### src/rtl/wb_stage_pkg.sv
// Shared types and constants for the MIPS32 write-back stage.
// Load-type encodings, FSM states and the datapath widths reused across the pipeline.
package wb_stage_pkg;

    localparam int RegBus     = 32;
    localparam int RegAddrBus = 5;
    localparam logic [RegBus-1:0] ZeroWord = '0;

    localparam logic [2:0] LOAD_LB  = 3'd0;
    localparam logic [2:0] LOAD_LBU = 3'd1;
    localparam logic [2:0] LOAD_LH  = 3'd2;
    localparam logic [2:0] LOAD_LHU = 3'd3;
    localparam logic [2:0] LOAD_LW  = 3'd4;

    typedef enum logic {
        ST_IDLE      = 1'b0,
        ST_WAIT_LOAD = 1'b1
    } wb_state_e;

endpackage

### src/rtl/load_align.sv
// Combinational load aligner: picks the addressed byte/halfword of a
// little-endian memory word and sign- or zero-extends it.
module load_align
    import wb_stage_pkg::*;
#(
    parameter int DATA_W = RegBus
) (
    input  logic [DATA_W-1:0] rdata,
    input  logic [2:0]        load_op,
    input  logic [1:0]        addr_lo,
    output logic [DATA_W-1:0] aligned
);

    logic [7:0]  byte_sel;
    logic [15:0] half_sel;

    // Halfword selection ignores addr_lo[0]; unknown load types fall back to a full word.
    always_comb begin
        byte_sel = rdata[{addr_lo, 3'b000} +: 8];
        half_sel = rdata[{addr_lo[1], 4'b0000} +: 16];
        case (load_op)
            LOAD_LB:  aligned = {{(DATA_W-8){byte_sel[7]}}, byte_sel};
            LOAD_LBU: aligned = {{(DATA_W-8){1'b0}}, byte_sel};
            LOAD_LH:  aligned = {{(DATA_W-16){half_sel[15]}}, half_sel};
            LOAD_LHU: aligned = {{(DATA_W-16){1'b0}}, half_sel};
            default:  aligned = rdata;
        endcase
    end

endmodule

### src/rtl/wb_stage.sv
// Write-back stage: owns the register-file write port, retires ALU results
// directly and parks in WAIT_LOAD until the data-memory response arrives.
module wb_stage
    import wb_stage_pkg::*;
#(
    parameter int DATA_W     = RegBus,
    parameter int REG_ADDR_W = RegAddrBus
) (
    input  logic                  clk,
    input  logic                  rst,
    input  logic                  in_valid,
    output logic                  in_ready,
    input  logic                  in_wreg,
    input  logic [REG_ADDR_W-1:0] in_waddr,
    input  logic [DATA_W-1:0]     in_wdata,
    input  logic                  in_is_load,
    input  logic [2:0]            in_load_op,
    input  logic [1:0]            in_addr_lo,
    input  logic                  dmem_rvalid,
    input  logic [DATA_W-1:0]     dmem_rdata,
    output logic                  we,
    output logic [REG_ADDR_W-1:0] waddr,
    output logic [DATA_W-1:0]     wdata,
    output logic                  load_busy,
    output logic [REG_ADDR_W-1:0] busy_waddr,
    output logic                  proto_err
);

    wb_state_e             state_q, state_d;
    logic                  we_q, we_d;
    logic [REG_ADDR_W-1:0] waddr_q, waddr_d;
    logic [DATA_W-1:0]     wdata_q, wdata_d;
    logic                  proto_err_q, proto_err_d;
    logic [REG_ADDR_W-1:0] cap_waddr_q, cap_waddr_d;
    logic                  cap_wreg_q, cap_wreg_d;
    logic [2:0]            cap_op_q, cap_op_d;
    logic [1:0]            cap_lo_q, cap_lo_d;
    logic [DATA_W-1:0]     aligned;

    load_align #(.DATA_W(DATA_W)) u_align (
        .rdata   (dmem_rdata),
        .load_op (cap_op_q),
        .addr_lo (cap_lo_q),
        .aligned (aligned)
    );

    always_comb begin
        state_d     = state_q;
        we_d        = 1'b0;
        waddr_d     = waddr_q;
        wdata_d     = wdata_q;
        proto_err_d = proto_err_q;
        cap_waddr_d = cap_waddr_q;
        cap_wreg_d  = cap_wreg_q;
        cap_op_d    = cap_op_q;
        cap_lo_d    = cap_lo_q;
        case (state_q)
            ST_IDLE: begin
                // A response with nothing outstanding is a protocol violation, never a write.
                if (dmem_rvalid) begin
                    proto_err_d = 1'b1;
                end
                if (in_valid) begin
                    if (in_is_load) begin
                        cap_waddr_d = in_waddr;
                        cap_wreg_d  = in_wreg;
                        cap_op_d    = in_load_op;
                        cap_lo_d    = in_addr_lo;
                        state_d     = ST_WAIT_LOAD;
                    end else if (in_wreg && (in_waddr != '0)) begin
                        we_d    = 1'b1;
                        waddr_d = in_waddr;
                        wdata_d = in_wdata;
                    end
                end
            end
            ST_WAIT_LOAD: begin
                if (dmem_rvalid) begin
                    state_d = ST_IDLE;
                    if (cap_wreg_q && (cap_waddr_q != '0)) begin
                        we_d    = 1'b1;
                        waddr_d = cap_waddr_q;
                        wdata_d = aligned;
                    end
                end
            end
            default: state_d = ST_IDLE;
        endcase
    end

    always_ff @(posedge clk or negedge rst) begin
        if (!rst) begin
            state_q     <= ST_IDLE;
            we_q        <= 1'b0;
            waddr_q     <= '0;
            wdata_q     <= ZeroWord[DATA_W-1:0];
            proto_err_q <= 1'b0;
            cap_waddr_q <= '0;
            cap_wreg_q  <= 1'b0;
            cap_op_q    <= '0;
            cap_lo_q    <= '0;
        end else begin
            state_q     <= state_d;
            we_q        <= we_d;
            waddr_q     <= waddr_d;
            wdata_q     <= wdata_d;
            proto_err_q <= proto_err_d;
            cap_waddr_q <= cap_waddr_d;
            cap_wreg_q  <= cap_wreg_d;
            cap_op_q    <= cap_op_d;
            cap_lo_q    <= cap_lo_d;
        end
    end

    assign in_ready   = (state_q == ST_IDLE);
    assign load_busy  = (state_q == ST_WAIT_LOAD);
    assign busy_waddr = load_busy ? cap_waddr_q : '0;
    assign we         = we_q;
    assign waddr      = waddr_q;
    assign wdata      = wdata_q;
    assign proto_err  = proto_err_q;

endmodule

### config.mk
export PLATFORM = asap7
export DESIGN_NAME = wb_stage
export DESIGN_NICKNAME = d
export VERILOG_FILES = /design/src/rtl/wb_stage_pkg.sv /design/src/rtl/load_align.sv /design/src/rtl/wb_stage.sv
export SDC_FILE = /design/constraint.sdc
export NUM_CORES = 1
export LEC_CHECK = 0
export BUFFER_PORTS_ARGS = -buffer_cell BUFx2_ASAP7_75t_R
export CAP_MARGIN = 20
export CORE_MARGIN = 1.2
export CORE_UTILIZATION = 53
export CORNER = TC
export DETAILED_ROUTE_END_ITERATION = 16
export PLACE_DENSITY = 0.85
export SLEW_MARGIN = 20
export SYNTH_ARGS = -nofsm -noshare
export SYNTH_HDL_FRONTEND = slang
export SYNTH_HIERARCHICAL = 1
export SYNTH_MINIMUM_KEEP_SIZE = 0
export SYNTH_SLANG_ARGS = --single-unit
### constraint.sdc
# times in ps, capacitances in fF
create_clock -name clk -period 675 [get_ports clk]
set_clock_uncertainty 15 [all_clocks]
set_input_delay 33.75 -clock clk [delete_from_list [all_inputs] [get_ports clk]]
set_output_delay 33.75 -clock clk [all_outputs]
set_load 5 [all_outputs]
== Word level (Yosys, flattened, before mapping) ==
Cells that the tools add are included.

* Flip-flop bits (word level): 51
* Latch bits: 0
* Bits in writable memories: 0
* Bits in read-only memories: 0
* Bits of input ports: 80
* Logic and storage cells: 52
* Memories kept: 0

* Add/subtract/negate cells: 0
* $mul: 0
* Div/mod/pow operators: 0
* Magnitude comparators: 0
* Equal/unequal tests: 8
* Shift-type cells: 2
* Muxes and demuxes: 24
* Bitwise gates (word level): 1
* Reductions and logical operators: 8

{| class="wikitable"
|+ Operators with widths
! operator !! count
|-
| two-way mux 32 bit || 5
|-
| case mux 32 bit (4 select lines) || 1
|-
| case mux 32 bit (2 select lines) || 1
|-
| indexed part select 32 x 6 -> 16 bit || 1
|-
| indexed part select 32 x 6 -> 8 bit || 1
|-
| two-way mux 5 bit || 6
|-
| case mux 5 bit (2 select lines) || 1
|-
| nonzero test 5 bit || 2
|-
| two-way mux 1 bit || 8
|-
| == test 3 x 2 -> 1 bit (second input constant) || 2
|-
| != test 2 bit (second input constant) || 3
|-
| AND reduction 5 bit || 1
|-
| != test 2 x 1 -> 1 bit (second input constant) || 2
|-
| case mux 1 bit (2 select lines) || 2
|-
| == test 3 x 1 -> 1 bit (second input constant) || 1
|-
| zero test 3 bit || 1
|-
| AND reduction 3 bit || 1
|-
| logical AND 1 bit || 2
|-
| AND reduction 2 bit || 1
|-
| NOT 1 bit || 1
|}

== Depth between registers and ports, before layout ==
Gate-level depths: netlist of run 1.

* Depth after elaboration: 6
* Depth in mapped cells: 10
* Gate-level depth less buffers: 8

== Modules after synthesis ==
The synthesis of run 1 kept the hierarchy.

{| class="wikitable"
|+ Modules (own cells, without submodules)
! module !! instances !! cells each !! area each (µm²) !! seq. area each (µm²)
|-
| wb_stage || 1 || 301 || 40.197 || 19.333
|-
| load_align || 1 || 103 || 10.541 || 0.000
|}

== Least setup slack after synthesis of run 1 ==
Ideal clock, no wire load.

* Path kind: register -> register
* From: register cap_lo_q[1]
* To: register wdata_q[25], in the netlist wdata[25]
* Library setup time: 8.7 ps
* Arrival time: 294.6 ps
* Required time: 651.3 ps
* Slack: 356.7 ps
* Stages on the path, launching flop included: 11
* Period minus slack after synthesis: 318.3 ps
* Cell sequence: DFFASRHQNx1 > INVx1 > BUFx6f > INVx2 > AO21x1 > AO32x2 > BUFx6f > OR3x1 > AO21x1 > OA21x2 > AO21x1

* Longest elaborated chain between the ends: 5
* Elaborated cells on any way between the ends: 6

{| class="wikitable"
|+ RTL lines
! element !! RTL line !! source
|-
| from (decl) || wb_stage.sv:37 || <nowiki>logic [1:0] cap_lo_q, cap_lo_d;</nowiki>
|-
| from (signal assigned) || wb_stage.sv:111 || <nowiki>cap_lo_q <= cap_lo_d;</nowiki>
|-
| indexed part select 32 x 6 -> 16 bit or indexed part select 32 x 6 -> 8 bit (tied branches) || load_align.sv:20, load_align.sv:19 ||
|-
| case mux 32 bit (4 select lines) * || load_align.sv:21 || <nowiki>case (load_op)</nowiki>
|-
| via aligned[25] || wb_stage.sv:38 || <nowiki>logic [DATA_W-1:0] aligned;</nowiki>
|-
| two-way mux 32 bit * || wb_stage.sv:80 || <nowiki>if (cap_wreg_q && (cap_waddr_q != '0)) begin</nowiki>
|-
| two-way mux 32 bit * || wb_stage.sv:78 || <nowiki>if (dmem_rvalid) begin</nowiki>
|-
| case mux 32 bit (2 select lines) * || wb_stage.sv:57 || <nowiki>case (state_q)</nowiki>
|-
| to (signal assigned) || wb_stage.sv:96 || <nowiki>wdata_q <= ZeroWord[DATA_W-1:0];</nowiki>
|-
| to (signal assigned) || wb_stage.sv:106 || <nowiki>wdata_q <= wdata_d;</nowiki>
|-
| to (decl) || wb_stage.sv:32 || <nowiki>logic [DATA_W-1:0] wdata_q, wdata_d;</nowiki>
|}

Mark *: on every way through the listed nets, which the timed path passes. The rest lies on a longest branch. The select of a mux whose other input is x is not followed.
A chain may end at the register's enable or synchronous reset.

== Worst setup path in the final report of run 1 ==
* From: register state_q, in the netlist load_busy
* To: output port load_busy

{| class="wikitable"
|+ RTL lines
! element !! RTL line !! source
|-
| from (decl) || wb_stage.sv:29 || <nowiki>wb_state_e state_q, state_d;</nowiki>
|-
| from (signal assigned) || wb_stage.sv:103 || <nowiki>state_q <= state_d;</nowiki>
|-
| to (decl) || wb_stage.sv:24 || <nowiki>output logic load_busy,</nowiki>
|}

No word-level cell between the ends.

==> out/metrics.csv, run 1 <==
stage;metric;value;unit
outcome;status;complete, but fails checks;
outcome;violations in the final reports;hold timing;
layout;Area Growth Syn to Fin;26.0;%
die;die boundary width;12.2;um
pwr;overall power consumption;385;uW
die;Core Box Area;91.9;um^2
critical_path;largest fanout on the critical path;42;
die;Die Area;148;um^2
timing;fin crit share;0.669;
routing;DRT iter0 DRCs;149;
routing;routed wire length;1280;um
global_route;remaining global-route overflow;0;
clock_tree;CTS root buffer;BUFx2_ASAP7_75t_R;
synthesis;area of the mapped netlist;50.7;um^2
synthesis;dominant cell type by area after synthesis;DFFASRHQNx1_ASAP7_75t_R;
clock_tree;maximum clock insertion buffer count;2;
routing;routed len/inst;1.96;um
global_route;largest net degree at the start of global routing;52;
layout;commonest non-fill, non-tap cell in the layout;BUFx2_ASAP7_75t_R;
critical_path;category of the critical setup timing path;reg -> out;
clock_tree;Reg clk slew, reported paths;46;ps
critical_path;Reg2Reg Depth;7;
clock_tree;TritonCTS buffer count;5;
critical_path;data arrival time at the worst-slack endpoint;403;ps
synthesis;fraction of the mapped netlist area in compound gates;0.333;
clock_tree;Clock Sinks;51;
timing;Min Clock Period, post-route;452;ps
timing;Hold Slack;-1.50;ps
routing;remaining antenna violation count after routing;0;
synthesis;Seq/Total Area, Yosys;0.381;
routing;Avg Vias per Cell;6.72;
timing;total negative setup slack;0;ps
clock_tree;number of buffers inserted to repair setup after CTS;0;
critical_path;count of buffering cells on the critical path with inverters included;3;
critical_path;Setup crit start kind;flop;
clock_tree;number of gates resized after cts;0;
critical_path;endpoint of the most critical register-to-register path;wdata[7];
die;Site Rows;35;
synthesis;leading post-synthesis cells by cell area;DFFASRHQNx1_ASAP7_75t_R 38%, AO21x1_ASAP7_75t_R 15%, AND2x2_ASAP7_75t_R 9.7%;
critical_path;slowest stage cell, crit path;INVx1_ASAP7_75t_R;
pwr;areal power density over the cells;6020;nW/um^2
critical_path;source of the worst register-to-register timing path;cap_op_q[2];
job;Max-cap violations;0;
critical_path;Register-to-Register Setup Slack;252;ps
min_path;hold crit path type;in -> async;
timing;unrepaired setup endpoints after global routing;no;
global_route;M3 Usage GRT;0.194;
layout;highest-count cells in the layout ignoring fill and taps;155 x BUFx2_ASAP7_75t_R, 89 x AO21x1_ASAP7_75t_R, 56 x AND2x2_ASAP7_75t_R;
die;Die Ht;12.2;um
synthesis;dominant combinational cell family by area after synthesis;compound AO/OA/AOI/OAI gates;
timing;peak clock frequency supported by timing;2210;MHz
synthesis;flip-flop and latch count after synthesis;51;
critical_path;Worst Setup End Kind;primary output;
global_route;GRT Overall Usage;0.104;
synthesis;share of synthesized cell area in full adder, half adder and majority cells;0;
routing;drt pass-1 iters;4;
synthesis;Mapped Avg Cell Area;0.126;um^2
synthesis;number of instances in the synthesized netlist;404;
critical_path;launch point of the critical path;load_busy;
critical_path;cell family contributing the most delay on the critical path;buffers and inverters;
synthesis;post-synth top area share;0.381;
die;Top Ports;126;
global_route;GR Layer Usage M4;0.0396;
timing;Final Hold Fails;4;
synthesis;area fraction in and, or, nand and nor cells after synthesis;0.179;
critical_path;worst endpoint required time;626;ps
synthesis;parity-gate share of the synthesized area counting xor and xnor cells;0;
die;initial standard-cell utilization of the core;0.552;
timing;relative slew slack;0.247;
timing;Final Max Tran Viols;0;
layout;layout filler cell count;526;
layout;fraction of layout instances using a drive strength above 1;0.484;
timing;worst-margin pin slew;241;ps
place;DPL Wire Length;967;um
place;count of input and output buffers;125;
routing;remaining design rule violation count;0;
timing;final setup violation count;0;
routing;routed vias;4401;
place;final weighted congestion in routability-driven placement;0.596;
global_route;grt M2 use;0.237;
synthesis;yosys synthesis warning count;33;
synthesis;library cells used by synthesis;28;
global_route;grt peak-use layer;M2;
critical_path;Cell Chain, Critical Path;BUFx3 > INVx1 > BUFx2;
global_route;via count of the first global-routing pass;4156;
critical_path;delay of the slowest critical-path stage;124;ps
pwr;leakage power figure;47.1;nW
clock_tree;CTS tree;built;
pwr;peak ir drop on the vdd network;1.71;mV
global_route;global-route wire length before repair;2020;um
layout;final layout net count;664;
clock_tree;latest clock arrival within the worst-skew pair;58;ps
clock_tree;count of hold buffers inserted by post-cts repair;24;
clock_tree;count of H-tree levels built during CTS;2;
layout;diode count;0;
-- cells in the mapped netlist, drive strengths merged --
master / number
TIEHI: 1
NOR2: 20
AO221: 8
OA21: 37
BUF: 31
INV: 53
AND4: 1
OR5: 1
AND3: 2
DFFASRHQN: 51
OR2: 1
OR4: 1
AOI211: 3
AO32: 2
AO21: 99
NAND2: 1
AND2: 57
OA22: 14
AND5: 1
AOI21: 3
OR3: 17
-- cell type report --
| class | count | area, um^2 | area share |
|---|---|---|---|
| Clock buffer | 6 | 0.437 | 0.00684 |
| Clock inverter | 2 | 0.146 | 0.00228 |
| Inverter | 53 | 2.33 | 0.0365 |
| Multi-Input combinational cell | 268 | 26.0 | 0.406 |
| Sequential cell | 51 | 19.3 | 0.302 |
| Tap cell | 70 | 2.04 | 0.0319 |
| Tie cell | 51 | 2.23 | 0.0349 |
| Timing Repair Buffer | 154 | 11.4 | 0.179 |
-- metal layers --
layer	wire (um)	vias to the layer above
M7	0	-
M6	0	0
M5	72	0
M4	174	66
M3	572	369
M2	464	2299
M1	-	1667
-- per-stage QoR --
step | utilization | setup slack [ps] | instance area (um^2) | std cells
4_1_cts | 0.696 | 226 | 63.9 | 655
3_3_place_gp | 0.667 | 275 | 61.3 | 621
5_1_grt | 0.696 | 202 | 63.9 | 655
2_1_floorplan | - | 357 | 52.9 | 454
3_5_place_dp | 0.670 | 267 | 61.6 | 623
6_report | 0.696 | 223 | 63.9 | 655
-- registers in the layout (all words and copies together), names as in the netlist, 2 cells and up --
name,flops
wdata,32
cap_waddr_q,5
waddr,5
cap_op_q,3
cap_lo_q,2
-- worst max-delay path by stage --
stage | endpoint | slack [ps] | depth (start not counted)
detailed placement | wdata[7] | 267 | 7
floorplan | wdata[25] | 357 | 10
global route | load_busy | 202 | 3
CTS | load_busy | 226 | 3
finish | load_busy | 223 | 3
global placement | wdata[7] | 275 | 7
-- power by group --
part	total, mW	switching (mW)	internal (mW)	leakage [nW]
Sequential	0.126	0.0109	0.115	8.55
Combinational	0.219	0.123	0.0961	38.0
Clock	0.0393	0.0289	0.0103	0.563
-- cell families after synthesis --
kind of cell,count (synthesis)
AND/OR/NAND/NOR,102
AO/OA/AOI/OAI,166
other,1
buffers and inverters,84
flip-flops,51
(Power assumes the default switching activity.)
==> run 2, diff against run 1 <==
- ABC_AREA: not set -> 1
- CORE_UTILIZATION: 53 -> 50
- PLACE_DENSITY: 0.85 -> 0.81
- clock period: 675 -> 390 ps (I/O delays scaled with it)
==> run 2 against run 1 <==
The flow still finishes with violations (hold timing). Utilization decreased by 3.2 points. Global-route usage down 0.44 points. Critical path depth up 7. Critical endpoint is now wdata[8]. Highest routed layer unchanged.
==> out/metrics.csv, run 2 <==
stage;metric;value;unit;change
outcome;status;complete, but fails checks;;
outcome;violations in the final reports;hold timing;;
die;die boundary width;13.8;um;+13%
synthesis;parity-gate share of the synthesized area counting xor and xnor cells;0;;unchanged
routing;drt pass-1 iters;4;;unchanged
routing;Avg Vias per Cell;6.33;;-5.8%
timing;unrepaired setup endpoints after global routing;no;;
timing;Final Max Tran Viols;0;;unchanged
layout;diode count;0;;unchanged
routing;remaining design rule violation count;0;;unchanged
place;DPL Wire Length;1180;um;+22%
synthesis;post-synth top area share;0.300;;-0.0812
timing;fin crit share;0.929;;
clock_tree;number of gates resized after cts;0;;unchanged
job;Max-cap violations;0;;unchanged
clock_tree;Reg clk slew, reported paths;31;ps;-16 ps
timing;Final Hold Fails;2;;-2
die;Die Ht;13.8;um;+13%
critical_path;worst endpoint required time;418;ps;-209 ps
layout;final layout net count;831;;+25%
clock_tree;TritonCTS buffer count;5;;unchanged
synthesis;most repeated cell in the gate-level netlist after synthesis;NAND2x1_ASAP7_75t_R;;
synthesis;most used flip-flop cell after synthesis;DFFASRHQNx1_ASAP7_75t_R;;
clock_tree;CTS tree;built;;
timing;total negative setup slack;0;ps;unchanged
clock_tree;latest clock arrival within the worst-skew pair;60;ps;+2 ps
die;initial standard-cell utilization of the core;0.516;;-0.0362
timing;Hold Slack;-0.604;ps;+0.897 ps
synthesis;area fraction in and, or, nand and nor cells after synthesis;0.373;;+0.194
critical_path;largest fanout on the critical path;24;;-43%
layout;highest-count cells in the layout ignoring fill and taps;202 x BUFx2_ASAP7_75t_R, 79 x NAND2x1_ASAP7_75t_R, 59 x INVx1_ASAP7_75t_R;;
synthesis;dominant combinational cell family by area after synthesis;simple AND/OR/NAND/NOR gates;;
die;Site Rows;41;;+17%
synthesis;area of the mapped netlist;64.5;um^2;+27%
min_path;hold crit path type;in -> reg;;
clock_tree;Clock Sinks;51;;unchanged
synthesis;leading post-synthesis cells by cell area;DFFASRHQNx1_ASAP7_75t_R 30%, NAND3x1_ASAP7_75t_R 14%, NAND2x1_ASAP7_75t_R 11%;;
layout;fraction of layout instances using a drive strength above 1;0.371;;-0.113
synthesis;flip-flop and latch count after synthesis;51;;unchanged
synthesis;share of async-settable or async-resettable flops after synthesis;1.00;;unchanged
timing;relative slew slack;0.605;;+0.358
synthesis;dominant cell type by area after synthesis;DFFASRHQNx1_ASAP7_75t_R;;
critical_path;Worst Setup End Kind;flop;;
layout;max reg flops;32;;unchanged
synthesis;yosys synthesis warning count;33;;unchanged
routing;routed vias;5276;;+20%
place;number of placed instances with taps included;747;;+20%
pwr;areal power density over the cells;9500;nW/um^2;+58%
critical_path;Setup crit start kind;flop;;
clock_tree;maximum clock insertion buffer count;2;;unchanged
synthesis;library cells used by synthesis;20;;-29%
layout;layout filler cell count;641;;+22%
clock_tree;number of buffers inserted to repair setup after CTS;0;;unchanged
clock_tree;count of hold buffers inserted by post-cts repair;73;;+200%
die;Die Area;189;um^2;+27%
place;final weighted congestion in routability-driven placement;0.597;;+0.17%
critical_path;category of the critical setup timing path;reg -> reg;;
global_route;global-route wire length before repair;2460;um;+22%
synthesis;Mapped Avg Cell Area;0.126;um^2;+0.48%
global_route;GRT Overall Usage;0.0994;;-0.00445
synthesis;Seq/Total Area, Yosys;0.300;;-0.0812
layout;commonest non-fill, non-tap cell in the layout;BUFx2_ASAP7_75t_R;;
layout;count of placed standard cells in the final layout, fillers left out;834;;+27%
timing;worst-margin pin slew;126;ps;-115 ps
synthesis;share of synthesized cell area in full adder, half adder and majority cells;0;;unchanged
timing;final setup violation count;0;;unchanged
global_route;remaining global-route overflow;0;;unchanged
pwr;peak ir drop on the vdd network;6.09;mV;+260%
clock_tree;count of H-tree levels built during CTS;2;;unchanged
die;Core Box Area;125;um^2;+36%
die;Top Ports;126;;unchanged
pwr;leakage power figure;57.4;nW;+22%
critical_path;data arrival time at the worst-slack endpoint;390;ps;-13 ps
synthesis;number of instances in the synthesized netlist;511;;+26%
routing;remaining antenna violation count after routing;0;;unchanged
place;count of input and output buffers;125;;unchanged
clock_tree;CTS root buffer;BUFx4_ASAP7_75t_R;;
layout;Area Growth Syn to Fin;28.6;%;
routing;routed len/inst;1.87;um;-4.7%
synthesis;fraction of the mapped netlist area in compound gates;0.221;;-0.112
routing;routed wire length;1560;um;+21%
global_route;via count of the first global-routing pass;5095;;+23%
routing;DRT iter0 DRCs;153;;+2.7%
global_route;largest net degree at the start of global routing;52;;unchanged
synthesis;top post-synthesis cells by count;79 x NAND2x1_ASAP7_75t_R, 59 x INVx1_ASAP7_75t_R, 55 x NAND3x1_ASAP7_75t_R, 55 x OAI21x1_ASAP7_75t_R, 54 x AO21x1_ASAP7_75t_R;;
timing;peak clock frequency supported by timing;2760;MHz;
timing;Min Clock Period, post-route;362;ps;
run 2: cell count changes after synthesis, moves of 14 or more:
| cell | change |
|---|---|
| AO21x1_ASAP7_75t_R | -35 |
| OA21x2_ASAP7_75t_R | -36 |
| AOI21x1_ASAP7_75t_R | +23 |
| OA22x2_ASAP7_75t_R | -14 |
| NOR2x1_ASAP7_75t_R | +19 |
| NAND3x1_ASAP7_75t_R | +55 |
| OAI21x1_ASAP7_75t_R | +55 |
| NAND2x1_ASAP7_75t_R | +78 |
| OR3x1_ASAP7_75t_R | -17 |
run 2: area by class of cell:
cell class / count / area, um^2 / share of cell area
clock buffers: 6 / 0.714 / 0.00861
clock inverters: 2 / 0.175 / 0.00211
inverters: 61 / 2.71 / 0.0327
multi-input cells: 361 / 38.3 / 0.462
flip-flops and latches: 51 / 19.3 / 0.233
well taps: 82 / 2.39 / 0.0288
tie cells: 51 / 2.23 / 0.0269
repair buffers: 220 / 17.1 / 0.206
run 2: path summary, 6_finish.rpt:
kind                                 from         to  slack, ps  depth (start not counted)
hold reg to reg                 proto_err  proto_err         52                          2
setup reg to reg              cap_lo_q[1]   wdata[8]         28                         10
max in group asynchronous             rst  wdata[13]        290                          7
setup / recovery              cap_lo_q[1]   wdata[8]         28                         10
min in group asynchronous             rst   wdata[4]         15                          6
hold / removal             dmem_rdata[18]  wdata[18]       -0.6                          6
run 2: through the flow:
stage	setup WS (ps)	total power [mW]	instance area (um^2)	util
global placement	45.8	0.676	75.8	0.607
global route	18.8	0.816	82.9	0.664
floorplan	84.0	0.592	66.7	-
CTS	35.6	0.787	82.0	0.656
detailed placement	39.6	0.681	75.8	0.607
finish	27.8	0.788	82.9	0.664
run 2: worst max-delay path, cell delays in order (launching register included):
cell,delay (ps)
DFFASRHQNx1_ASAP7_75t_R,66
INVx1_ASAP7_75t_R,34
BUFx6f_ASAP7_75t_R,37
AOI21x1_ASAP7_75t_R,24
OAI21x1_ASAP7_75t_R,13
BUFx3_ASAP7_75t_R,51
AOI21x1_ASAP7_75t_R,24
AO21x1_ASAP7_75t_R,22
BUFx2_ASAP7_75t_R,19
OAI21x1_ASAP7_75t_R,11
NAND2x1_ASAP7_75t_R,16
run 2: kinds of logic after synthesis:
logic type      count (synthesis)
compound gates                136
buf+inv                        98
other cells                     1
flops                          51
simple gates                  225
run 2: report_power, final:
| part | leakage (nW) | switching, mW | internal [mW] |
|---|---|---|---|
| logic | 47.7 | 0.298 | 0.180 |
| registers | 8.58 | 0.0202 | 0.200 |
| clock network | 1.11 | 0.0533 | 0.0369 |
run 2: layer usage:
layer	routed length, um	part of all wire	global-route usage
M7	0	0	0
M6	0	0	0
M2	524	0.34	0.207
M3	798	0.51	0.214
M5	96	0.062	0.0387
M4	137	0.088	0.0233
==> run 3, diff against run 2 <==
- PLACE_DENSITY: 0.81 -> 0.85
==> run 3 against run 2 <==
The run now ends clean. Sequential power about the same. Hold slack better by 0.89 ps. Clock power decreased by 3.7%. Critical path type is now reg -> out. Critical endpoint is now load_busy. Highest routed layer unchanged.
==> out/metrics.csv, run 3 (synthesis results as in run 2) <==
stage;metric;value;unit;change
outcome;status;finished, final reports clean;;
routing;drt pass-1 iters;4;;unchanged
routing;routed wl M4;168;um;+23%
global_route;GR Layer Usage M4;0.0249;;+0.00165
layout;fraction of layout instances using a drive strength above 1;0.366;;-0.00506
timing;Min Clock Period, post-route;348;ps;-14.6 ps
global_route;grt peak-use layer;M2;;
timing;worst-margin pin slew;191;ps;+64.5 ps
clock_tree;CTS root buffer;BUFx4_ASAP7_75t_R;;
critical_path;data arrival time at the worst-slack endpoint;313;ps;-77 ps
critical_path;largest fanout on the critical path;34;;+42%
layout;diode count;0;;unchanged
clock_tree;Reg clk slew, reported paths;29;ps;-2 ps
routing;routed vias;5329;;+1.0%
layout;commonest non-fill, non-tap cell in the layout;BUFx2_ASAP7_75t_R;;
routing;routed wire length;1570;um;+1.0%
clock_tree;CTS tree;built;;
timing;peak clock frequency supported by timing;2880;MHz;+4.2%
global_route;largest net degree at the start of global routing;52;;unchanged
critical_path;Reg2Reg Depth;11;;+1
routing;routed len/inst;1.90;um;+1.8%
global_route;remaining global-route overflow;0;;unchanged
timing;relative slew slack;0.404;;-0.202
critical_path;Setup crit start kind;flop;;
routing;DRT iter0 DRCs;140;;-8.5%
clock_tree;count of H-tree levels built during CTS;2;;unchanged
clock_tree;maximum clock insertion buffer count;2;;unchanged
die;Top Ports;126;;unchanged
routing;remaining antenna violation count after routing;0;;unchanged
layout;layout filler cell count;662;;+3.3%
global_route;grt M2 use;0.220;;+0.0132
critical_path;category of the critical setup timing path;reg -> out;;
die;initial standard-cell utilization of the core;0.516;;unchanged
die;Core Box Area;125;um^2;unchanged
timing;final setup violation count;0;;unchanged
timing;Hold Slack;0.287;ps;+0.891 ps
place;DPL Wire Length;1210;um;+2.4%
layout;final layout net count;825;;-0.72%
die;Site Rows;41;;unchanged
global_route;via count of the first global-routing pass;5070;;-0.49%
place;final weighted congestion in routability-driven placement;0.571;;-4.4%
timing;unrepaired setup endpoints after global routing;no;;
job;Max-cap violations;0;;unchanged
pwr;peak ir drop on the vdd network;5.30;mV;-13%
routing;M3 Routed Length;778;um;-2.5%
min_path;hold crit path type;in -> reg;;
die;Die Ht;13.8;um;unchanged
timing;Final Max Tran Viols;0;;unchanged
global_route;M3 Usage GRT;0.204;;-0.0101
pwr;leakage power figure;56.5;nW;-1.6%
routing;M2 Wirelength;530;um;+1.1%
timing;total negative setup slack;0;ps;unchanged
layout;Area Growth Syn to Fin;27.6;%;
layout;max reg flops;32;;unchanged
critical_path;worst endpoint required time;356;ps;-62 ps
die;Die Area;189;um^2;unchanged
place;count of input and output buffers;125;;unchanged
global_route;GRT Overall Usage;0.0998;;+0.000460
clock_tree;Clock Sinks;51;;unchanged
global_route;global-route wire length before repair;2500;um;+1.8%
timing;fin crit share;0.891;;-0.0376
clock_tree;TritonCTS buffer count;5;;unchanged
timing;Final Hold Fails;0;;-2
pwr;areal power density over the cells;9520;nW/um^2;+0.18%
routing;Avg Vias per Cell;6.44;;+1.7%
critical_path;Worst Setup End Kind;primary output;;
die;die boundary width;13.8;um;unchanged
layout;highest-count cells in the layout ignoring fill and taps;199 x BUFx2_ASAP7_75t_R, 79 x NAND2x1_ASAP7_75t_R, 59 x INVx1_ASAP7_75t_R;;
clock_tree;number of gates resized after cts;0;;unchanged
clock_tree;latest clock arrival within the worst-skew pair;60;ps;about the same
routing;remaining design rule violation count;0;;unchanged
min_path;instance count along the most critical hold path;6;;unchanged
## run 3: changes by cell type in the layout (fill, tap and decap cells not counted), sizes merged
cell,delta
INV,-1
BUF,-5
## run 3: stage by stage
step	instances	area, um^2	utilization	power, mW	setup WS (ps)
after global placement	745	75.6	0.605	0.676	64.4
final	828	82.3	0.659	0.783	42.4
after global routing	828	82.3	0.659	0.812	30.9
after CTS	821	81.4	0.652	0.782	42.9
after detailed placement	745	75.6	0.605	0.682	57.7
after floorplan	561	66.7	-	0.592	84.0
## run 3: cell type report
class                      count  area (um^2)  share of cell area
clock buffer                   7        0.758             0.00921
clock inverter                 1        0.102             0.00124
inverter                      61         2.71              0.0330
multi-input combinational    361         38.3               0.466
sequential                    51         19.3               0.235
tap                           82         2.39              0.0291
tie                           51         2.23              0.0271
timing repair buffer         214         16.4               0.200
## run 3: repair_timing
action                                 4_1_cts  5_1_grt
hold buffers                                68        5
setup buffers                                0        0
endpoints found under the hold margin      101       16
## run 3: final timing paths
check | from | endpoint | slack [ps]
worst max-delay path | load_busy | load_busy | 42
worst min-delay path | dmem_rdata[3] | wdata[3] | 0.3
worst max register to register | cap_op_q[1] | wdata[14] | 45
worst min register to register | wdata[30] | wdata[30] | 58
max in group asynchronous | rst | proto_err | 268
min in group asynchronous | rst | cap_waddr_q[0] | 12
## run 3: layer usage
layer / up-vias / part of all wire
M1: 2045 / -
M2: 2783 / 0.34
M3: 403 / 0.49
M4: 98 / 0.11
M5: 0 / 0.061
M6: 0 / 0
M7: - / 0
## run 3: power breakdown
part | internal [mW] | leakage [nW] | switching, mW | total (mW)
Combinational | 0.176 | 46.9 | 0.299 | 0.475
Sequential | 0.200 | 8.58 | 0.0220 | 0.222
Clock | 0.0361 | 1.03 | 0.0507 | 0.0869
## run 3: worst max-delay path, stage by stage (launching register included)
cell and delay, ps:
DFFASRHQNx1_ASAP7_75t_R 117, INVx1_ASAP7_75t_R 37, BUFx3_ASAP7_75t_R 52, BUFx2_ASAP7_75t_R 44
